==> src/rtl/i2c_knob_scanner.sv <==
// rtl/i2c_knob_scanner.sv - periodic Avalon-MM ADC channel scanner with hysteresis, timeout and change strobes
module i2c_knob_scanner #(
  parameter int SYS_CLK_FREQ_HZ = 50000000,
  parameter int SCAN_FREQ_HZ    = 100,
  parameter int NUM_CH          = 8,
  parameter int ADDR_WIDTH      = 3,
  parameter int DATA_WIDTH      = 8,
  parameter int KNOB_WIDTH      = 8,
  parameter int HYST            = 1,
  parameter int TIMEOUT_CYCLES  = 100000
) (
  input  logic                           clk_i,
  input  logic                           arst_ni,
  input  logic                           scan_en_i,
  input  logic                           err_clr_i,
  output logic [ADDR_WIDTH-1:0]          amm_address_o,
  output logic                           amm_read_o,
  input  logic [DATA_WIDTH-1:0]          amm_readdata_i,
  input  logic                           amm_readdatavalid_i,
  input  logic                           amm_waitrequest_i,
  output logic [NUM_CH*KNOB_WIDTH-1:0]   knob_level_o,
  output logic [NUM_CH-1:0]              knob_changed_o,
  output logic                           scan_done_o,
  output logic [NUM_CH-1:0]              timeout_err_o
);

  localparam int TICK   = SYS_CLK_FREQ_HZ / SCAN_FREQ_HZ;
  localparam int TICK_W = (TICK > 1) ? $clog2(TICK) : 1;
  localparam int TO_W   = (TIMEOUT_CYCLES > 1) ? $clog2(TIMEOUT_CYCLES) : 1;

  localparam logic [TICK_W-1:0]     TICK_LAST = TICK_W'(TICK - 1);
  localparam logic [TO_W-1:0]       TO_LAST   = TO_W'(TIMEOUT_CYCLES - 1);
  localparam logic [ADDR_WIDTH-1:0] CH_LAST   = ADDR_WIDTH'(NUM_CH - 1);
  localparam logic [KNOB_WIDTH:0]   HYST_EXT  = (KNOB_WIDTH + 1)'(HYST);

  localparam logic [2:0] S_IDLE = 3'd0;
  localparam logic [2:0] S_REQ  = 3'd1;
  localparam logic [2:0] S_WAIT = 3'd2;
  localparam logic [2:0] S_UPD  = 3'd3;
  localparam logic [2:0] S_NEXT = 3'd4;
  localparam logic [2:0] S_DONE = 3'd5;

  logic [TICK_W-1:0]            tick_cnt_q, tick_cnt_d;
  logic [2:0]                   state_q, state_d;
  logic [ADDR_WIDTH-1:0]        ch_q, ch_d;
  logic [TO_W-1:0]              to_cnt_q, to_cnt_d;
  logic [KNOB_WIDTH-1:0]        sample_q, sample_d;
  logic [NUM_CH*KNOB_WIDTH-1:0] knob_q, knob_d;
  logic [NUM_CH-1:0]            changed_q, changed_d;
  logic [NUM_CH-1:0]            err_q, err_d;
  logic [NUM_CH-1:0]            first_seen_q, first_seen_d;

  logic                  tick;
  logic [NUM_CH-1:0]     ch_oh;
  logic [NUM_CH-1:0]     err_set;
  logic [KNOB_WIDTH-1:0] old_knob;
  logic [KNOB_WIDTH:0]   diff;
  logic                  accept;

  assign tick  = scan_en_i && (tick_cnt_q == TICK_LAST);
  assign ch_oh = NUM_CH'(1) << ch_q;

  always_comb begin
    tick_cnt_d = tick_cnt_q + TICK_W'(1);
    if (!scan_en_i || tick) begin
      tick_cnt_d = '0;
    end
  end

  // Hysteresis on one extra bit so the magnitude never wraps.
  always_comb begin
    old_knob = '0;
    for (int i = 0; i < NUM_CH; i++) begin
      if (ch_oh[i]) begin
        old_knob = knob_q[i*KNOB_WIDTH +: KNOB_WIDTH];
      end
    end
    if (sample_q > old_knob) begin
      diff = {1'b0, sample_q} - {1'b0, old_knob};
    end else begin
      diff = {1'b0, old_knob} - {1'b0, sample_q};
    end
    accept = ((first_seen_q & ch_oh) == '0) || (diff > HYST_EXT);
  end

  always_comb begin
    state_d      = state_q;
    ch_d         = ch_q;
    to_cnt_d     = to_cnt_q;
    sample_d     = sample_q;
    knob_d       = knob_q;
    changed_d    = '0;
    first_seen_d = first_seen_q;
    err_set      = '0;
    case (state_q)
      S_IDLE: begin
        if (tick) begin
          state_d = S_REQ;
          ch_d    = '0;
        end
      end
      S_REQ: begin
        to_cnt_d = '0;
        if (!amm_waitrequest_i) begin
          state_d = S_WAIT;
        end
      end
      S_WAIT: begin
        if (amm_readdatavalid_i) begin
          sample_d = amm_readdata_i[DATA_WIDTH-1 -: KNOB_WIDTH];
          state_d  = S_UPD;
        end else if (to_cnt_q == TO_LAST) begin
          err_set = ch_oh;
          state_d = S_NEXT;
        end else begin
          to_cnt_d = to_cnt_q + TO_W'(1);
        end
      end
      S_UPD: begin
        first_seen_d = first_seen_q | ch_oh;
        if (accept) begin
          for (int i = 0; i < NUM_CH; i++) begin
            if (ch_oh[i]) begin
              knob_d[i*KNOB_WIDTH +: KNOB_WIDTH] = sample_q;
            end
          end
          changed_d = ch_oh;
        end
        state_d = S_NEXT;
      end
      S_NEXT: begin
        if (ch_q == CH_LAST) begin
          state_d = S_DONE;
        end else begin
          ch_d    = ch_q + ADDR_WIDTH'(1);
          state_d = S_REQ;
        end
      end
      S_DONE:  state_d = S_IDLE;
      default: state_d = S_IDLE;
    endcase
  end

  // A fresh timeout wins over a simultaneous clear on the same channel.
  assign err_d = (err_q & ~{NUM_CH{err_clr_i}}) | err_set;

  always_ff @(posedge clk_i or negedge arst_ni) begin
    if (!arst_ni) begin
      tick_cnt_q   <= '0;
      state_q      <= S_IDLE;
      ch_q         <= '0;
      to_cnt_q     <= '0;
      sample_q     <= '0;
      knob_q       <= '0;
      changed_q    <= '0;
      err_q        <= '0;
      first_seen_q <= '0;
    end else begin
      tick_cnt_q   <= tick_cnt_d;
      state_q      <= state_d;
      ch_q         <= ch_d;
      to_cnt_q     <= to_cnt_d;
      sample_q     <= sample_d;
      knob_q       <= knob_d;
      changed_q    <= changed_d;
      err_q        <= err_d;
      first_seen_q <= first_seen_d;
    end
  end

  assign amm_read_o     = (state_q == S_REQ);
  assign amm_address_o  = ch_q;
  assign knob_level_o   = knob_q;
  assign knob_changed_o = changed_q;
  assign scan_done_o    = (state_q == S_DONE);
  assign timeout_err_o  = err_q;

endmodule
==> config.mk <==
export PLATFORM = ihp-sg13g2
export DESIGN_NAME = i2c_knob_scanner
export DESIGN_NICKNAME = d
export VERILOG_FILES = /design/src/rtl/i2c_knob_scanner.sv
export SDC_FILE = /design/constraint.sdc
export NUM_CORES = 1
export LEC_CHECK = 0
export BUFFER_PORTS_ARGS = -buffer_cell sg13g2_buf_2
export CAP_MARGIN = 10
export CORE_ASPECT_RATIO = 0.6
export CORE_MARGIN = 20
export CORE_UTILIZATION = 59
export CTS_BUF_LIST = sg13g2_buf_2
export DETAILED_ROUTE_END_ITERATION = 8
export PLACE_DENSITY = 0.8
export SYNTH_ARGS = -nofsm -noshare
export SYNTH_HDL_FRONTEND = slang
export SYNTH_SLANG_ARGS = --single-unit
==> constraint.sdc <==
create_clock -name clk_i -period 3 [get_ports clk_i]
set_input_delay 0.6 -clock clk_i [delete_from_list [all_inputs] [get_ports clk_i]]
set_output_delay 0.6 -clock clk_i [all_outputs]
set_load 0.01 [all_outputs]
* Word level (Yosys, flattened, before mapping) *
Cells that the tools add are included.

cells by class
  reduce and logical (&&, ||, !) cells = 20
  add/subtract/negate cells = 5
  mux-type cells = 27
  order comparisons = 2
  equal/unequal tests = 14
  shifts and indexed selects = 1
  bitwise gates (word level) = 5

operator list
  kind                                                count
  two-way mux 8 bit                                   13
  two-way mux 17 bit                                  2
  one-hot mux 17 bit (2 select lines)                 1
  AND reduction 3 bit                                 11
  two-way mux 3 bit                                   7
  adder 19 x 1 -> 19 bit, second input constant       1
  == test 19 bit, second input constant               1
  two-way mux 19 bit                                  1
  subtractor 8 x 8 -> 9 bit                           2
  adder 17 x 1 -> 17 bit, second input constant       1
  == test 17 bit, second input constant               1
  AND 8 bit                                           2
  OR 8 bit                                            2
  one-hot mux 3 bit (5 select lines)                  1
  inequality test 2 bit, second input constant        5
  == test 3 bit, second input constant                3
  > comparator 9 x 1 -> 1 bit, second input constant  1
  two-way mux 9 bit                                   1
  > comparator 8 bit                                  1
  zero test 8 bit                                     1
  NOT 8 bit                                           1
  << shifter 1 x 3 -> 8 bit, first input constant     1
  == test 3 x 2 -> 1 bit, second input constant       2
  one-hot mux 3 bit (2 select lines)                  1
  other kinds (9)                                     11

storage, ports and cells
  output and inout port bits = 85
  bits in registers = 138

* Logic depth before layout (Yosys ltp) *
  word-level depth = 15
  gate-level depth with buffers = 19

* Worst setup path after synthesis *
Ideal clock, no wire load.

  path kind = flip-flop to flip-flop
  start point = register ch_q[1], in the netlist amm_address_o[1]
  end point = register knob_q[54], in the netlist knob_level_o[54]
  required time = 2.878 ns
  stages on the path, launching flop included = 17
  arrival time = 2.393 ns
  slack = 0.485 ns
  cell sequence = dfrbpq_1 -> buf_16 -> mux2_1 -> mux2_1 -> a221oi_1 -> buf_4 -> nand2_2 -> a221oi_1 -> nand4_1 -> a21o_1 -> mux2_1 -> xnor2_1 -> nand4_1 -> buf_8 -> nand2_2 -> buf_8 -> mux2_1

on the way
  cells in the longest elaborated chain, start to end = 14
  elaborated cells between the ends (all ways) = 18
  those cells by class = add/sub (2); order compare (2); shift (1); mux (9); bitwise (1); reduce/logical (3)

RTL lines
  item                                               line  RTL
  from (decl)                                        45    logic [ADDR_WIDTH-1:0] ch_q, ch_d;
  from (signal assigned)                             161   ch_q <= ch_d;
  << shifter 1 x 3 -> 8 bit *                        61    assign ch_oh = NUM_CH'(1) << ch_q;
  two-way mux 8 bit (8 in series)                    74    if (ch_oh[i]) begin
  subtractor 8 x 8 -> 9 bit (tied with other cells)  81    diff = {1'b0, old_knob} - {1'b0, sample_q};
  two-way mux 9 bit                                  78    if (sample_q > old_knob) begin
  > comparator 9 x 1 -> 1 bit                        83    accept = ((first_seen_q & ch_oh) == '0) || (diff > HYST_EXT);
  logical OR 1 bit                                   83
  AND reduction 3 bit (no source line) *             n/a
  to (signal assigned)                               164   knob_q <= knob_d;
  to (decl)                                          48    logic [NUM_CH*KNOB_WIDTH-1:0] knob_q, knob_d;

Every way passes the cells marked *; elsewhere a longest branch is shown, timed or not.
A chain may end at the register's enable or synchronous reset.

* Final worst setup path *
  start point = register ch_q[0], in the netlist amm_address_o[0]
  end point = register knob_q[25], in the netlist knob_level_o[25]

The elaborated chain is that of the path after synthesis.

==> out/metrics.cfg <==
[clocking]
cts_buffers=49
cts_sinks=138
clk_pin_slew_worst_paths_ns=0.06
cts-root-buf=buf_2
insertion_delay_ns=0.42
cts_buffer_depth=3
htree_levels=5
cts_tree=done

[run]
max-cap-violations=0

[route]
maxUsedRoutingLayer=Metal5
route.metal3.wl_um=14500
post-route-drc-count=0
wl_metal2_um=13400
ant_nets=0
dr_wl_metal4_um=1040
via_per_inst=6.56
wire_per_inst_um=31.6
vias=6013
dr.pass1.iters=4
drt_iter0_drc=359
routed_wl_um=29000

[cells_and_area]
syn2layout_area_growth_pct=12.5
drive_above_1_share_pct=21.0
multi_input_area_um2=5720
diodes=0
nets=922
regArea_um2=6760
utilization_pct=68.2
fillers=1006

[sta]
period_needed_ns=2.85
drv_slew=0
worst_slack_ns=0.151
rsz0062_at_grt=false
setup_viol=0
clock.fmax_ghz=0.351
fin_crit_sh_pct=95.0
skew_ns=0.0186
finalHoldViolations=0
slew-limit-headroom_pct=75.7
drv_fanout=1
finalSetupTns_ns=0
worst_pin_slew_ns=0.609

[die]
start_util_pct=60.6
floorplan.die_area_um2=36500
die_y_um=156
design.core.area_um2=21900
row_count=30
die_w_um=234
tap_cells=0
io_pins=99

[yosys]
synthDistinctLibCells=34
syn_area_per_cell_um2=18.6
synth_fp_nets=726
synthCells=712
ys_warn_count=1
ys_seq_area_share_pct=51.0
synth_seq_cells=138
netlist_area_um2=13300
ys.flop_type=dfrbpq_1

[setup_path]
start_kind=flop
critical_path.cell_chain=buf_2 > mux2_1 > mux4_1 > a221oi_1 > buf_2 > buf_1 > xnor2_1 > nor4_1 > and3_2 > a21o_1 > mux2_1 > xnor2_1 > nand4_1 > buf_4 > nand2_2 > buf_8 > mux2_1
r2r-start=amm_address_o[0]
crit_slowest_cell=dfrbpq_1
r2r_slack_ns=0.15
crit_fanout=8
r2r_end=knob_level_o[25]
required_ns=3.29
reg2reg_depth=17
slowest_delay_ns=0.27
cpMostUsedCell=mux2_1
timing_worst_setup_path_type=reg2reg
arrival_ns=3.14
end_kind=flop

[place]
dp_slack_ns=0.0401
port_buffers=98
place.gp.congestion=0.557
hpwl_um=22500

[pwr]
cellPowerDensity_nw_per_um2=405
max-vdd-ir-drop_uv=7000
p_leak_nw=526

[outcome]
status=complete, but fails checks
violations=fanout limit

[global_route]
grt_pass1_wl_um=44000
grt_pass1_vias=6170
grt_overflow_total=0
grt_max_degree=17
antenna_found_initial=0
track_usage_pct=10.5

[hold_path]
min_path_cells=2
holdCritPathClass=reg2reg
min-delay-start=timeout_err_o[6]
hold_end=timeout_err_o[6]

## area by class of cell
type / instances / area share [%]
clock buffers: 49 / 2.98
inverters: 28 / 1.06
clock inverters: 10 / 0.365
flip-flops and latches: 138 / 45.3
repair buffers: 197 / 12.0
multi-input cells: 494 / 38.3
## layout by cell type, fill, tap and decap left out, types with 2 or more instances in the layout
cell	n
nand3b_1	4
mux2_1	89
or2_1	12
inv_2	3
nor3_1	6
buf_4	4
nand4_1	18
nor4_1	6
nor2b_1	12
inv_1	35
a21oi_2	2
mux4_1	5
and4_1	6
buf_2	157
xnor2_1	23
nand2b_1	24
nand3_1	20
and3_1	5
a21oi_1	22
buf_8	8
buf_1	77
nand2_2	9
a22oi_1	12
xor2_1	16
dfrbpq_1	137
nor2_2	4
nor2_1	63
nand2_1	55
o21ai_1	37
and2_1	19
a21o_1	7
a221oi_1	13
## per-layer routing
metal,GRT usage [%],vias up
Metal5,0,-
Metal4,0.0493,6
Metal3,18.7,202
Metal2,23.6,2853
Metal1,-,2952
## cell families after synthesis
group	Yosys count	share of synthesized area (%)
AND/OR/NAND/NOR	268	17.8
flip-flops	138	51.0
multiplexers	94	13.6
AO/OA/AOI/OAI	93	7.29
buffers and inverters	80	6.10
XOR/XNOR	39	4.27
## state kept, by name, indices dropped and copies added, names as in the netlist
signal	count
sample_q	8
knob_level_o	64
first_seen_q	8
state_q	3
tick_cnt_q	19
timeout_err_o	8
amm_address_o	3
to_cnt_q	17
knob_changed_o	8
## power breakdown
part / switching, mW / internal [mW]
clock: 0.466 / 0.331
sequential: 0.210 / 2.85
combinational: 1.25 / 0.939
total: 1.93 / 4.12
## Yosys cell counts (12+ instances only)
| library cell | count | area share [%] |
|---|---|---|
| dfrbpq_1 | 138 | 51 |
| mux2_1 | 89 | 12 |
| nor2_1 | 63 | 3.4 |
| nand2_1 | 55 | 3.0 |
| o21ai_1 | 37 | 2.5 |
| buf_1 | 31 | 1.7 |
| inv_1 | 25 | 1.0 |
| nand2b_1 | 24 | 1.6 |
| a21oi_1 | 23 | 1.6 |
| xnor2_1 | 23 | 2.5 |
| and2_1 | 20 | 1.4 |
| nand3_1 | 20 | 1.4 |
| nand4_1 | 18 | 1.5 |
| xor2_1 | 16 | 1.8 |
| a221oi_1 | 13 | 1.4 |
| buf_8 | 13 | 2.3 |
| nor2b_1 | 13 | 0.89 |
| a22oi_1 | 12 | 0.98 |
| or2_1 | 12 | 0.82 |
## stage by stage
step                cell area (um^2)  power, mW  instances  hold WS (ns)
global route                   14900       6.32        916         0.286
detailed placement             14200       5.14        837         0.283
CTS                            14700       5.90        896         0.304
finish                         14900       6.04        916         0.303
floorplan                      13300       4.55        712         0.271
global placement               14200       5.05        837         0.283
## worst max-delay path, delay by kind of cell, from the launching register on
kind	cells	cell delay (ns)
multiplexers	4	0.71
AND/OR/NAND/NOR	4	0.68
buffers and inverters	5	0.66
flip-flops	1	0.27
AO/OA/AOI/OAI	2	0.23
XOR/XNOR	2	0.19
## repair_timing
action / CTS / global route
setup endpoints to repair: 0 / 69
resized for setup: 0 / 8
hold buffers: 0 / 0
setup buffers: 0 / 20
## how the worst max path moves through the flow
stage	cells after the start	startpoint	slack, ns	endpoint
after floorplan	16	amm_address_o[1]	0.48	knob_level_o[54]
after global placement	15	amm_address_o[2]	0.15	knob_level_o[41]
after detailed placement	15	amm_address_o[1]	0.04	knob_level_o[41]
after CTS	15	amm_address_o[2]	0.008	knob_level_o[41]
after global routing	17	amm_address_o[0]	0.01	knob_level_o[35]
final	17	amm_address_o[0]	0.15	knob_level_o[25]
No activity file was read; power rests on OpenSTA's default activity.
